`config.mk`:
```
export PLATFORM = ihp-sg13g2
export DESIGN_NAME = i2c_slave_regs_flat
export DESIGN_NICKNAME = d
export VERILOG_FILES = /design/src/rtl/i2c_slave_regs_if.sv /design/src/rtl/i2c_slave_regs.sv /design/src/flat_wrapper.sv
export SDC_FILE = /design/constraint.sdc
export NUM_CORES = 1
export LEC_CHECK = 0
export BUFFER_PORTS_ARGS = -buffer_cell sg13g2_buf_2
export CAP_MARGIN = 25
export CORE_ASPECT_RATIO = 1.1
export CORE_MARGIN = 30
export CORE_UTILIZATION = 30
export CTS_BUF_LIST = sg13g2_buf_4 sg13g2_buf_8 sg13g2_buf_16
export DETAILED_ROUTE_END_ITERATION = 16
export PLACE_DENSITY_LB_ADDON = 0.1
export SLEW_MARGIN = 20
export SYNTH_ARGS = -nofsm -noshare
export SYNTH_HDL_FRONTEND = slang
export SYNTH_SLANG_ARGS = --single-unit
```
`constraint.sdc`:
```
create_clock -name clk -period 1.6 [get_ports clk]
set_clock_uncertainty 0.2 [all_clocks]
set_input_delay 0.08 -clock clk [delete_from_list [all_inputs] [get_ports clk]]
set_output_delay 0.08 -clock clk [all_outputs]
set_load 0.05 [all_outputs]
```
`src/rtl/i2c_slave_regs_if.sv`:
```
// rtl/i2c_slave_regs_if.sv - I2C pin bundle between a bus master and the register responder
interface i2c_slave_regs_if;
  logic scl_i;
  logic sda_i;
  logic sda_o;
  logic sda_t;

  modport master (output scl_i, output sda_i, input sda_o, input sda_t);
  modport slave  (input scl_i, input sda_i, output sda_o, output sda_t);
endinterface

```
`src/rtl/i2c_slave_regs.sv`:
```
// rtl/i2c_slave_regs.sv - I2C responder with a 32x8 register file, 13-bit LSB-first address frame
module i2c_slave_regs #(
  parameter logic [6:0] SLAVE_ADDR  = 7'h50,
  parameter int         SYNC_STAGES = 2
) (
  input  logic                   clk,
  input  logic                   rst,
  i2c_slave_regs_if.slave        bus,
  input  logic                   loc_we,
  input  logic [4:0]             loc_addr,
  input  logic [7:0]             loc_wdata,
  output logic [7:0]             loc_rdata,
  output logic                   wr_strobe,
  output logic [4:0]             wr_addr,
  output logic [7:0]             wr_data,
  output logic                   busy
);

  typedef enum logic [3:0] {
    IDLE, ADDR, ACK1, DELAY, RD_DATA, RD_ACK, WR_DATA, WR_ACK, WAIT_STOP
  } state_t;

  logic [SYNC_STAGES-1:0] scl_sync, sda_sync;
  logic                   scl_d, sda_d, scl_s, sda_s;
  logic                   scl_rise, scl_fall, start_det, stop_det;

  logic [7:0]  regfile [32];
  state_t      state, state_nxt;
  logic [3:0]  cnt, cnt_nxt;
  logic [12:0] sreg, sreg_nxt;
  logic [4:0]  mem_addr, mem_addr_nxt;
  logic [7:0]  rx, rx_nxt, tx, tx_nxt, rx_in;
  logic        sda_t_q, sda_t_nxt, busy_nxt, wr_strobe_nxt, bus_we, addr_match;
  logic [4:0]  wr_addr_nxt;
  logic [7:0]  wr_data_nxt;

  // Bring SCL/SDA into the clk domain, then keep one extra flop for edge detection
  always_ff @(posedge clk or negedge rst) begin
    if (!rst) begin
      scl_sync <= '1;
      sda_sync <= '1;
      scl_d    <= 1'b1;
      sda_d    <= 1'b1;
    end else begin
      scl_sync <= {scl_sync[SYNC_STAGES-2:0], bus.scl_i};
      sda_sync <= {sda_sync[SYNC_STAGES-2:0], bus.sda_i};
      scl_d    <= scl_sync[SYNC_STAGES-1];
      sda_d    <= sda_sync[SYNC_STAGES-1];
    end
  end

  assign scl_s      = scl_sync[SYNC_STAGES-1];
  assign sda_s      = sda_sync[SYNC_STAGES-1];
  assign scl_rise   = scl_s & ~scl_d;
  assign scl_fall   = ~scl_s & scl_d;
  assign start_det  = scl_s & scl_d & sda_d & ~sda_s;
  assign stop_det   = scl_s & scl_d & ~sda_d & sda_s;
  assign rx_in      = {sda_s, rx[7:1]};
  assign addr_match = (sreg[12:6] == SLAVE_ADDR);
  assign bus.sda_o  = 1'b0;
  assign bus.sda_t  = sda_t_q;

  // Protocol next-state: STOP and START override everything, then per-state bit handling
  always_comb begin
    state_nxt     = state;
    cnt_nxt       = cnt;
    sreg_nxt      = sreg;
    mem_addr_nxt  = mem_addr;
    rx_nxt        = rx;
    tx_nxt        = tx;
    sda_t_nxt     = sda_t_q;
    busy_nxt      = busy;
    wr_strobe_nxt = 1'b0;
    wr_addr_nxt   = wr_addr;
    wr_data_nxt   = wr_data;
    bus_we        = 1'b0;
    if (stop_det) begin
      state_nxt = IDLE;
      cnt_nxt   = 4'd0;
      sda_t_nxt = 1'b1;
      busy_nxt  = 1'b0;
    end else if (start_det) begin
      state_nxt = ADDR;
      cnt_nxt   = 4'd0;
      sda_t_nxt = 1'b1;
      busy_nxt  = 1'b0;
    end else begin
      case (state)
        IDLE: begin
          sda_t_nxt = 1'b1;
          busy_nxt  = 1'b0;
        end
        ADDR: if (scl_rise) begin
          // rw arrives first and ends up in bit 0, the device address in the top 7 bits
          sreg_nxt = {sda_s, sreg[12:1]};
          if (cnt == 4'd12) begin
            cnt_nxt   = 4'd0;
            state_nxt = ACK1;
          end else begin
            cnt_nxt = cnt + 4'd1;
          end
        end
        ACK1: begin
          if (!addr_match) begin
            state_nxt = WAIT_STOP;
          end else begin
            busy_nxt     = 1'b1;
            mem_addr_nxt = sreg[5:1];
            if (scl_fall) begin
              if (cnt == 4'd0) begin
                sda_t_nxt = 1'b0;
                cnt_nxt   = 4'd1;
              end else begin
                sda_t_nxt = 1'b1;
                cnt_nxt   = 4'd0;
                if (sreg[0]) begin
                  state_nxt = WR_DATA;
                end else begin
                  // Snapshot so local writes during the read cannot corrupt the byte in flight
                  state_nxt = DELAY;
                  tx_nxt    = regfile[mem_addr];
                end
              end
            end
          end
        end
        DELAY: if (scl_fall) begin
          if (cnt == 4'd1) begin
            sda_t_nxt = tx[0];
            tx_nxt    = {1'b0, tx[7:1]};
            cnt_nxt   = 4'd0;
            state_nxt = RD_DATA;
          end else begin
            cnt_nxt = cnt + 4'd1;
          end
        end
        RD_DATA: if (scl_fall) begin
          if (cnt == 4'd7) begin
            sda_t_nxt = 1'b1;
            cnt_nxt   = 4'd0;
            state_nxt = RD_ACK;
          end else begin
            sda_t_nxt = tx[0];
            tx_nxt    = {1'b0, tx[7:1]};
            cnt_nxt   = cnt + 4'd1;
          end
        end
        RD_ACK: begin
          sda_t_nxt = 1'b1;
          if (scl_fall) state_nxt = WAIT_STOP;
        end
        WR_DATA: if (scl_rise) begin
          rx_nxt = rx_in;
          if (cnt == 4'd7) begin
            bus_we        = 1'b1;
            wr_strobe_nxt = 1'b1;
            wr_addr_nxt   = mem_addr;
            wr_data_nxt   = rx_in;
            cnt_nxt       = 4'd0;
            state_nxt     = WR_ACK;
          end else begin
            cnt_nxt = cnt + 4'd1;
          end
        end
        WR_ACK: if (scl_fall) begin
          if (cnt == 4'd0) begin
            sda_t_nxt = 1'b0;
            cnt_nxt   = 4'd1;
          end else begin
            sda_t_nxt = 1'b1;
            cnt_nxt   = 4'd0;
            state_nxt = WAIT_STOP;
          end
        end
        WAIT_STOP: sda_t_nxt = 1'b1;
        default: begin
          state_nxt = IDLE;
          sda_t_nxt = 1'b1;
        end
      endcase
    end
  end

  // Protocol state register; async reset releases SDA immediately
  always_ff @(posedge clk or negedge rst) begin
    if (!rst) begin
      state     <= IDLE;
      cnt       <= 4'd0;
      sreg      <= 13'd0;
      mem_addr  <= 5'd0;
      rx        <= 8'd0;
      tx        <= 8'd0;
      sda_t_q   <= 1'b1;
      busy      <= 1'b0;
      wr_strobe <= 1'b0;
      wr_addr   <= 5'd0;
      wr_data   <= 8'd0;
    end else begin
      state     <= state_nxt;
      cnt       <= cnt_nxt;
      sreg      <= sreg_nxt;
      mem_addr  <= mem_addr_nxt;
      rx        <= rx_nxt;
      tx        <= tx_nxt;
      sda_t_q   <= sda_t_nxt;
      busy      <= busy_nxt;
      wr_strobe <= wr_strobe_nxt;
      wr_addr   <= wr_addr_nxt;
      wr_data   <= wr_data_nxt;
    end
  end

  // Register file; the bus write is applied last so it wins a same-index collision
  always_ff @(posedge clk or negedge rst) begin
    if (!rst) begin
      for (int i = 0; i < 32; i++) regfile[i] <= 8'h00;
    end else begin
      if (loc_we) regfile[loc_addr] <= loc_wdata;
      if (bus_we) regfile[mem_addr] <= rx_in;
    end
  end

  // Registered local read port
  always_ff @(posedge clk or negedge rst) begin
    if (!rst) loc_rdata <= 8'h00;
    else      loc_rdata <= regfile[loc_addr];
  end

endmodule

```
`src/flat_wrapper.sv`:
```
// flat-port wrapper written by rule: the top's interface ports become plain ports
module i2c_slave_regs_flat 
#(
  parameter logic [6:0] SLAVE_ADDR  = 7'h50,
  parameter int         SYNC_STAGES = 2
)
  (clk, rst, loc_we, loc_addr, loc_wdata, loc_rdata, wr_strobe, wr_addr, wr_data, busy, bus_scl_i, bus_sda_i, bus_sda_o, bus_sda_t);
  i2c_slave_regs_if bus_i ();
  input  logic clk;
  input  logic rst;
  input  logic loc_we;
  input  logic [4:0] loc_addr;
  input  logic [7:0] loc_wdata;
  output logic [7:0] loc_rdata;
  output logic wr_strobe;
  output logic [4:0] wr_addr;
  output logic [7:0] wr_data;
  output logic busy;
  input wire logic [$bits(bus_i.scl_i)-1:0] bus_scl_i;
  input wire logic [$bits(bus_i.sda_i)-1:0] bus_sda_i;
  output wire logic [$bits(bus_i.sda_o)-1:0] bus_sda_o;
  output wire logic [$bits(bus_i.sda_t)-1:0] bus_sda_t;
  assign bus_i.scl_i = bus_scl_i;
  assign bus_i.sda_i = bus_sda_i;
  assign bus_sda_o = bus_i.sda_o;
  assign bus_sda_t = bus_i.sda_t;
  i2c_slave_regs #(.SLAVE_ADDR(SLAVE_ADDR), .SYNC_STAGES(SYNC_STAGES)) u_core (.clk(clk), .rst(rst), .bus(bus_i), .loc_we(loc_we), .loc_addr(loc_addr), .loc_wdata(loc_wdata), .loc_rdata(loc_rdata), .wr_strobe(wr_strobe), .wr_addr(wr_addr), .wr_data(wr_data), .busy(busy));
endmodule
```
==> results of run 1 <==
## how the worst max path moves through the flow
stage / start / to / depth (start not counted)
6_report: u_core.state[3]$_DFFE_PN0P_ / u_core.regfile[89]$_DFF_PN0_ / 10
5_1_grt: u_core.scl_sync[1]$_DFF_PN1_ / u_core.regfile[239]$_DFF_PN0_ / 12
4_1_cts: u_core.scl_sync[1]$_DFF_PN1_ / u_core.regfile[203]$_DFF_PN0_ / 10
3_5_place_dp: u_core.scl_sync[1]$_DFF_PN1_ / u_core.tx[4]$_DFFE_PN0P_ / 8
3_3_place_gp: u_core.scl_sync[1]$_DFF_PN1_ / u_core.state[0]$_DFFE_PN0P_ / 7
2_1_floorplan: u_core.cnt[0]$_DFFE_PN0P_ / u_core.regfile[174]$_DFF_PN0_ / 11
## cells by family (layout without fill, tap and decap cells)
kind of cell,Yosys count,after routing,share of synthesized area
flip-flops,327,327,0.431
AO/OA/AOI/OAI,177,177,0.0497
AND/OR/NAND/NOR,328,328,0.0784
XOR/XNOR,2,2,0.000781
other,1,3,0.000195
buffers and inverters,259,680,0.0629
multiplexers,665,665,0.377
## registers in the layout, indices dropped and copies added (netlist names), 2 cells and up
| name | count |
|---|---|
| u_core.mem_addr | 5 |
| u_core.tx | 8 |
| u_core.sreg | 13 |
| u_core.regfile | 256 |
| u_core.loc_rdata | 8 |
| u_core.rx | 7 |
| u_core.wr_data | 8 |
| u_core.sda_sync | 2 |
| u_core.state | 4 |
| u_core.wr_addr | 5 |
| u_core.scl_sync | 2 |
| u_core.cnt | 4 |
## power groups by stage
| stage | sequential (mW) | clock [mW] | combinational, mW |
|---|---|---|---|
| final | 13.6 | 7.95 | 3.80 |
| after global routing | 13.7 | 8.30 | 4.07 |
| after CTS | 13.6 | 7.99 | 3.76 |
| after detailed placement | 13.7 | 0 | 3.69 |
| after global placement | 13.7 | 0 | 3.67 |
| after floorplan | 13.4 | 0 | 2.47 |
## metal layers
| metal | wire length [um] | track usage | vias to the layer above |
|---|---|---|---|
| Metal5 | 17 | 0 | - |
| Metal4 | 3140 | 0.00224 | 2 |
| Metal3 | 54100 | 0.149 | 339 |
| Metal1 | - | - | 7643 |
| Metal2 | 57000 | 0.200 | 7866 |
## worst reg2reg max path: stages, from the launching register on
cell and delay [ps]:
dfrbpq_1 170, nand2b_1 170, nor3_2 180, buf_8 120, nand3_1 80, buf_4 100, buf_8 80, buf_16 70
nor3_2 180, buf_8 140, mux2_1 160
## layout make-up
class	instances	area, um2	area share
tie	1	7.26	0.000159
antenna	2	10.9	0.000238
sequential	327	16000	0.351
clock inverter	1	5.44	0.000119
timing repair buffer	601	7710	0.169
multi-input combinational	1172	19200	0.421
inverter	21	116	0.00254
clock buffer	57	2590	0.0566
## cell usage after synthesis, types with 4 or more instances
cell type / number / area (um2)
mux2_1: 567 / 10300
dfrbpq_1: 327 / 16000
buf_1: 139 / 1010
mux4_1: 98 / 3730
nor2_1: 92 / 668
buf_2: 66 / 599
a22oi_1: 58 / 629
a21oi_1: 53 / 481
nand2_1: 46 / 334
o21ai_1: 37 / 336
nor3_1: 30 / 272
and2_1: 28 / 254
nor2b_1: 24 / 218
buf_4: 23 / 334
nand3_1: 23 / 209
nand4_1: 21 / 229
inv_1: 20 / 109
a221oi_1: 18 / 261
nand2b_1: 17 / 154
nand3b_1: 14 / 178
a21o_1: 11 / 140
buf_8: 8 / 189
or2_1: 8 / 72.6
and3_1: 5 / 63.5
nor4_1: 5 / 54.4
and4_1: 4 / 58.1
## repair_timing
item / in CTS / in global routing
endpoints found under the hold margin: 24 / 0
setup buffers: 20 / 17
endpoints found under the setup margin: 269 / 280
hold buffers: 11 / 0
gates cloned: 0 / 0
resized for setup: 107 / 67
pin swaps: 59 / 29
## stage by stage
step | hold WS, ps | setup TNS, ps | std cells | setup WS (ps) | instance area, um2
final | 59.8 | -17720 | 2182 | -154 | 45700
after floorplan | -69.2 | 0 | 1759 | 31.2 | 37200
after global placement | -11.8 | -39470 | 2078 | -288 | 41400
after global routing | 39.4 | -37900 | 2180 | -259 | 45700
after CTS | 10.7 | -17000 | 2166 | -147 | 45200
after detailed placement | -13.8 | -28990 | 2078 | -260 | 41400
==> results.sh, run 1 <==
export IMPL_maxCapViolations=0
export IMPL_nFillCells=7560
export IMPL_coreArea_mm2=0.123
export IMPL_r2r_start="u_core.state[3]$_DFFE_PN0P_"
export IMPL_finalSetupViolCount=222
export IMPL_timing_critical_path_buf_inv=5
export IMPL_worstPathCellList="nand2b_1, nor3_2, buf_8, nand3_1, buf_4, buf_8, buf_16, nor3_2, buf_8, mux2_1"
export IMPL_hold_viol_final=0
export IMPL_ys_seq_area_frac=0.431
export IMPL_min_from="loc_wdata[4]"
export IMPL_wl_per_cell_um=52.3
export IMPL_antenna_found_initial=2
export IMPL_worstPathRequired_ps=1570
export IMPL_irDropWorstVdd_mv=16.4
export IMPL_vias=15900
export IMPL_drtPass1Iterations=5
export IMPL_power_density_mw_per_mm2=555
export IMPL_avgSynthCellArea_um2=21.1
export IMPL_ff2ff_path_depth=10
export IMPL_slew_violations=0
export IMPL_power_internal_mw=20.2
export IMPL_final_common_cell="mux2_1"
export IMPL_tap_cells=0
export IMPL_drive_above_1_share=0.221
export IMPL_initial_core_util=0.303
export IMPL_drc=0
export IMPL_start_kind="register"
export IMPL_max_freq_ghz=0.570
export IMPL_grtUsageTotal=0.0866
export IMPL_cts_root_buf="buf_16"
export IMPL_utilization=0.372
export IMPL_drv_fanout=1
export IMPL_r2r_slack_ps=-150
export IMPL_fp_dieW_um=396
export IMPL_fin_nets=2192
export IMPL_yosys_warnings=1
export IMPL_rows=97
export IMPL_final_cell_mix="558 x mux2_1, 324 x dfrbpq_1, 262 x buf_1, 144 x buf_2, 114 x buf_8"
export IMPL_max_slew_margin=0.861
export IMPL_violations="max-fanout violations, negative setup slack"
export IMPL_final_setup_worst_slack_ps=-154
export IMPL_hp_class="in -> reg"
export IMPL_p_switching_mw=5.19
export IMPL_crit_fanout=5
export IMPL_p_comb_frac=0.150
export IMPL_rsz0062_at_grt="true"
export IMPL_grt_overflow=0
export IMPL_end_kind="register"
export IMPL_synth_seq_cells=327
export IMPL_leakagePower_nw=5190
export IMPL_tritoncts="built"
export IMPL_area_delta_synth_final_pct=22.9
export IMPL_cts_path_max_buffers=3
export IMPL_insertion_delay_ps=300
export IMPL_drtAntennaViolNets=0
export IMPL_via_per_inst=7.26
export IMPL_port_buffers=41
export IMPL_critical_path_top_delay_family="simple AND/OR/NAND/NOR gates"
export IMPL_cp_arrival_ps=1730
export IMPL_slowest_stage="nor3_2"
export IMPL_dp_hpwl_um=88500
export IMPL_cts_sinks=327
export IMPL_whs_endpoint="u_core.regfile[236]$_DFF_PN0_"
export IMPL_drtIter0Drc=807
export IMPL_grt_max_degree=9
export IMPL_synth_flop_cell="dfrbpq_1"
export IMPL_finalPower_mw=25.4
export IMPL_yosysUniqueCellTypes=37
export IMPL_max_stage_delay_ps=180
export IMPL_cp_common_cell="buf_8"
export IMPL_period_needed_ps=1750
export IMPL_period_share=1.10
export IMPL_path_class="reg -> reg"
export IMPL_drt_total_wl_um=114000
export IMPL_gp_congestion=0.503
export IMPL_die_area_mm2=0.170
export IMPL_synth_area_mm2=0.0372
export IMPL_hold_path_depth=3
export IMPL_syn_nets=1777
export IMPL_io_pins=43
export IMPL_rr_endpoint="u_core.regfile[89]$_DFF_PN0_"
export IMPL_seq_power_share=0.537
export IMPL_status="complete, but fails checks"
export IMPL_power_frac_clock=0.313
export IMPL_netSwitchingFraction=0.205
export IMPL_worst_pin_slew_ps=348
export IMPL_grt_first_pass_wirelength_um=157000
export IMPL_syn_inst=1759
export IMPL_htreeDepth=3
export IMPL_clk_pin_slew_ps=30
export IMPL_die_y_um=429
export IMPL_grt_pass1_vias=16900
export IMPL_cts_buffers=50
Note: power is estimated with default switching activity, not from simulation.
==> run 2: changes to the inputs <==
--- a/config.mk
+++ b/config.mk
@@ -8,7 +8,6 @@
 export BUFFER_PORTS_ARGS = -buffer_cell sg13g2_buf_2
 export CAP_MARGIN = 25
 export CORE_ASPECT_RATIO = 1.1
-export CORE_MARGIN = 30
 export CORE_UTILIZATION = 30
 export CTS_BUF_LIST = sg13g2_buf_4 sg13g2_buf_8 sg13g2_buf_16
 export DETAILED_ROUTE_END_ITERATION = 16
==> run 2 against run 1 <==
Effect of this change: the flow still finishes with violations (max-fanout violations, negative setup slack); first-iteration DRC count is 27% higher; clock power barely moved; routed wire length down 0.33%; highest routed layer is now Metal4.
==> results.sh, run 2 (same netlist as run 1, synthesis figures left out) <==
export IMPL_tap_cells=0
export IMPL_insertion_delay_ps=290
export IMPL_irDropWorstVdd_mv=6.87
export IMPL_regMostFlops="u_core.regfile"
export IMPL_clk_pin_slew_ps=30
export IMPL_period_share=1.14
export IMPL_grtUsageTotal=0.0971
export IMPL_status="complete, but fails checks"
export IMPL_grt_first_pass_wirelength_um=157000
export IMPL_dp_hpwl_um=87300
export IMPL_top_regs="u_core.regfile (256), u_core.sreg (13)"
export IMPL_io_pins=43
export IMPL_final_cell_mix="564 x mux2_1, 325 x dfrbpq_1, 310 x buf_1, 143 x buf_2, 117 x buf_8"
export IMPL_finalSetupViolCount=266
export IMPL_tritoncts="built"
export IMPL_grt_max_degree=9
export IMPL_violations="max-fanout violations, negative setup slack"
export IMPL_cts_sinks=327
export IMPL_wl_per_cell_um=51.6
export IMPL_die_area_mm2=0.150
export IMPL_cts_buffers=50
export IMPL_max_slew_margin=0.823
export IMPL_largest_reg_flops=256
export IMPL_crit_fanout=8
export IMPL_fin_nets=2216
export IMPL_grt_pass1_vias=17000
export IMPL_end_kind="register"
export IMPL_via_per_inst=7.20
export IMPL_worst_pin_slew_ps=444
export IMPL_vias=15900
export IMPL_cts_root_buf="buf_16"
export IMPL_htreeDepth=3
export IMPL_die_y_um=404
export IMPL_path_class="reg -> reg"
export IMPL_cts_path_max_buffers=3
export IMPL_drtPass1Iterations=5
export IMPL_final_setup_worst_slack_ps=-218
export IMPL_rsz0062_at_grt="true"
export IMPL_hp_class="in -> reg"
export IMPL_drtAntennaViolNets=0
export IMPL_drtIter0Drc=1022
export IMPL_drv_fanout=1
export IMPL_rows=97
export IMPL_pre_cts_slack_ps=-357
export IMPL_gp_congestion=0.502
export IMPL_grt_overflow=0
export IMPL_drt_total_wl_um=114000
export IMPL_hold_viol_final=0
export IMPL_final_common_cell="mux2_1"
export IMPL_drive_above_1_share=0.197
export IMPL_initial_core_util=0.303
export IMPL_cp_arrival_ps=1790
export IMPL_antenna_found_initial=0
export IMPL_maxCapViolations=0
export IMPL_r2r_slack_ps=-220
export IMPL_fp_dieW_um=371
export IMPL_power_density_mw_per_mm2=559
export IMPL_slew_violations=0
export IMPL_period_needed_ps=1820
export IMPL_leakagePower_nw=5200
export IMPL_area_delta_synth_final_pct=22.0
export IMPL_max_freq_ghz=0.550
export IMPL_start_kind="register"
export IMPL_coreArea_mm2=0.123
export IMPL_worstPathRequired_ps=1570
export IMPL_drc=0
export IMPL_port_buffers=41
export IMPL_holdWs_ps=64.9
## run 2: stage by stage
stage	TNS (ps)	cell area, um2	cells	power, mW	utilization
4_1_cts	-47610	45000	2192	25.4	0.366
3_5_place_dp	-57430	41400	2106	17.4	0.337
6_report	-38440	45400	2205	25.4	0.369
2_1_floorplan	0	37200	1759	15.9	-
5_1_grt	-68760	45400	2204	26.1	0.369
3_3_place_gp	-60300	41400	2106	17.4	0.337
## run 2: final timing paths
path	start	end	depth (start not counted)
max in group asynchronous	rst	u_core.regfile[9]$_DFF_PN0_	5
min in group asynchronous	rst	u_core.regfile[124]$_DFF_PN0_	3
hold reg to reg	u_core.wr_data[7]$_DFFE_PN0P_	u_core.wr_data[7]$_DFFE_PN0P_	2
setup / recovery	u_core.scl_sync[1]$_DFF_PN1_	u_core.regfile[42]$_DFF_PN0_	11
setup reg to reg	u_core.scl_sync[1]$_DFF_PN1_	u_core.regfile[42]$_DFF_PN0_	11
hold / removal	loc_wdata[2]	u_core.regfile[186]$_DFF_PN0_	3
## run 2: power by group
group	internal, mW	switching, mW
registers	12.9	0.747
logic	2.13	1.69
clock network	5.18	2.75
## run 2: cell type report
cell class | instances | area [um2]
antenna | 1 | 5.44
clock buffer | 57 | 2590
clock inverter | 1 | 5.44
fill | 7562 | 77500
inverter | 21 | 116
multi-input combinational | 1172 | 19100
sequential | 327 | 16000
tie | 1 | 7.26
timing repair buffer | 625 | 7490
## run 2: layer usage
layer	GRT usage	wire, um	up-vias
Metal1	-	-	7693
Metal2	0.228	57700	7885
Metal5	0	0	-
Metal4	0.000807	2480	0
Metal3	0.164	53600	307
## run 2: repair_timing
action	CTS	global route
pin swaps	46	9
endpoints found under the hold margin	26	0
hold buffers	10	0
endpoints found under the setup margin	278	300
setup buffers	19	15
gates resized for setup	100	39
## run 2: worst max-delay path: stages, from the launching register on
cell and delay, ps:
dfrbpq_2 180, nand3b_1 160, nor3_2 170, buf_8 130
nand3_1 90, buf_4 110, nor2_2 100, buf_8 110
buf_16 70, and2_1 100, buf_8 100, mux2_1 170
==> run 3: changes to the inputs <==
--- a/config.mk
+++ b/config.mk
@@ -11,7 +11,6 @@
 export CORE_UTILIZATION = 30
 export CTS_BUF_LIST = sg13g2_buf_4 sg13g2_buf_8 sg13g2_buf_16
 export DETAILED_ROUTE_END_ITERATION = 16
-export PLACE_DENSITY_LB_ADDON = 0.1
 export SLEW_MARGIN = 20
 export SYNTH_ARGS = -nofsm -noshare
 export SYNTH_HDL_FRONTEND = slang
==> run 3 against run 2 <==
Effect of this change: the run ends with negative setup slack unresolved; sequential share of layout area grew 0.60 points; global-route usage decreased by 1.2 points; design area fell by 1.6%; first-iteration DRC count rose by 27%; flip-flop and latch count is the same; final cell count fell by 2.4%; clock power down 1%; maximum frequency increased by 4.6%; hold slack got worse by 54 ps; critical path depth is 1 lower; critical endpoint is now u_core.regfile[81]$_DFF_PN0_; largest power group unchanged.
==> results.sh, run 3 (same netlist as run 1, synthesis figures left out) <==
export IMPL_power_frac_clock=0.313
export IMPL_fin_nets=2163
export IMPL_grtUsageTotal=0.0847
export IMPL_path_class="reg -> reg"
export IMPL_status="complete, but fails checks"
export IMPL_slew_violations=0
export IMPL_dp_hpwl_um=75900
export IMPL_max_slew_margin=0.771
export IMPL_finalPower_mw=25.0
export IMPL_power_internal_mw=20.1
export IMPL_worst_pin_slew_ps=574
export IMPL_insertion_delay_ps=290
export IMPL_wl_per_cell_um=46.4
export IMPL_critical_path_top_delay_family="buffers and inverters"
export IMPL_max_stage_delay_ps=190
export IMPL_worstPathCellList="nand2b_1, nor3_2, buf_8, nand3_1, buf_2, buf_16, buf_1, nor3_2, buf_8, mux2_1"
export IMPL_via_per_inst=7.59
export IMPL_initial_core_util=0.303
export IMPL_stdcell_area_mm2=0.0446
export IMPL_irDropWorstVdd_mv=8.40
export IMPL_grt_pass1_vias=16500
export IMPL_area_delta_synth_final_pct=20.0
export IMPL_die_y_um=404
export IMPL_fp_dieW_um=371
export IMPL_crit_fanout=8
export IMPL_top_regs="u_core.regfile (256), u_core.sreg (13)"
export IMPL_cp_arrival_ps=1700
export IMPL_start_kind="register"
export IMPL_rsz0062_at_grt="true"
export IMPL_cts_sinks=327
export IMPL_cts_buffers=50
export IMPL_slowest_stage="dfrbpq_2"
export IMPL_pre_cts_slack_ps=-339
export IMPL_regArea_mm2=0.0160
export IMPL_cts_path_max_buffers=3
export IMPL_hold_viol_final=0
export IMPL_multi_input_area_mm2=0.0192
export IMPL_end_kind="register"
export IMPL_grt_max_degree=9
export IMPL_period_share=1.09
export IMPL_htreeDepth=3
export IMPL_drive_above_1_share=0.206
export IMPL_io_pins=43
export IMPL_grt_overflow=0
export IMPL_vias=16300
export IMPL_final_common_cell="mux2_1"
export IMPL_coreArea_mm2=0.123
export IMPL_clk_pin_slew_ps=20
export IMPL_drtIter0Drc=1298
export IMPL_maxCapViolations=0
export IMPL_timing_critical_path_buf_inv=5
export IMPL_netSwitchingFraction=0.198
export IMPL_finalSetupViolCount=200
export IMPL_holdWs_ps=10.6
export IMPL_port_buffers=41
export IMPL_seq_power_share=0.544
export IMPL_worstPathRequired_ps=1560
export IMPL_drc=0
export IMPL_regMostFlops="u_core.regfile"
export IMPL_final_cell_mix="566 x mux2_1, 321 x dfrbpq_1, 261 x buf_1, 154 x buf_2, 100 x buf_8"
export IMPL_hp_class="reg -> reg"
export IMPL_final_setup_worst_slack_ps=-139
export IMPL_drv_fanout=0
export IMPL_stdcell_count=2151
export IMPL_placed_area_mm2=0.0407
export IMPL_finalSetupTns_ps=-11210
export IMPL_die_area_mm2=0.150
export IMPL_rows=97
export IMPL_violations="negative setup slack"
export IMPL_utilization=0.363
export IMPL_drt_total_wl_um=99900
export IMPL_gp_congestion=0.560
export IMPL_nFillCells=7430
export IMPL_tritoncts="built"
export IMPL_cts_root_buf="buf_16"
export IMPL_p_switching_mw=4.94
export IMPL_leakagePower_nw=5260
export IMPL_largest_reg_flops=256
export IMPL_antenna_cells=0
export IMPL_max_freq_ghz=0.575
export IMPL_dp_cells=2048
export IMPL_p_comb_frac=0.143
export IMPL_drtAntennaViolNets=0
export IMPL_grt_first_pass_wirelength_um=142000
export IMPL_period_needed_ps=1740
export IMPL_power_density_mw_per_mm2=561
export IMPL_tap_cells=0
export IMPL_antenna_found_initial=0
export IMPL_drtPass1Iterations=5
==> run 3: path summary, 6_finish.rpt <==
| path | endpoint | cells after the start | start | slack [ps] |
|---|---|---|---|---|
| worst max register to register | u_core.regfile[81]$_DFF_PN0_ | 10 | u_core.state[3]$_DFFE_PN0P_ | -140 |
| worst min register to register | u_core.scl_sync[1]$_DFF_PN1_ | 0 | u_core.scl_sync[0]$_DFF_PN1_ | 10 |
| worst min-delay path | u_core.scl_sync[1]$_DFF_PN1_ | 0 | u_core.scl_sync[0]$_DFF_PN1_ | 10 |
| max in group asynchronous | u_core.regfile[202]$_DFF_PN0_ | 5 | rst | 320 |
| min in group asynchronous | u_core.wr_data[1]$_DFFE_PN0P_ | 2 | rst | 270 |
| worst max-delay path | u_core.regfile[81]$_DFF_PN0_ | 10 | u_core.state[3]$_DFFE_PN0P_ | -140 |
==> run 3: area by class of cell <==
cell class / count / share of cell area
Clock buffer: 57 / 0.0579
Clock inverter: 1 / 0.000122
Inverter: 21 / 0.00268
Multi-Input combinational cell: 1172 / 0.429
Sequential cell: 327 / 0.359
Tie cell: 1 / 0.000163
Timing Repair Buffer: 572 / 0.150
==> run 3: timing repair <==
item / CTS / global route
endpoints found under the setup margin: 274 / 289
endpoints found under the hold margin: 29 / 0
pin swaps: 41 / 31
hold buffers: 10 / 0
setup buffers: 36 / 13
gates resized for setup: 79 / 76
==> run 3: worst reg2reg max path, stage by stage, from the launching register on <==
cell      delay, ps
dfrbpq_2        190
nand2b_1        130
nor3_2          140
buf_8           110
nand3_1          70
buf_2           120
buf_16          100
buf_1            80
nor3_2          160
buf_8           150
mux2_1          170
==> run 3: power by group through the flow <==
stage | Clock, mW | Combinational, mW | Sequential (mW)
2_1_floorplan | 0 | 2.47 | 13.4
3_3_place_gp | 0 | 3.37 | 13.6
3_5_place_dp | 0 | 3.43 | 13.7
4_1_cts | 7.82 | 3.49 | 13.6
5_1_grt | 8.14 | 3.79 | 13.7
6_report | 7.83 | 3.57 | 13.6
==> run 3: routing by layer <==
metal | global-route usage | wire [um] | vias up
Metal5 | 0.000137 | 423 | -
Metal4 | 0.00340 | 5250 | 34
Metal3 | 0.142 | 46100 | 693
Metal2 | 0.198 | 48100 | 7998
Metal1 | - | - | 7596
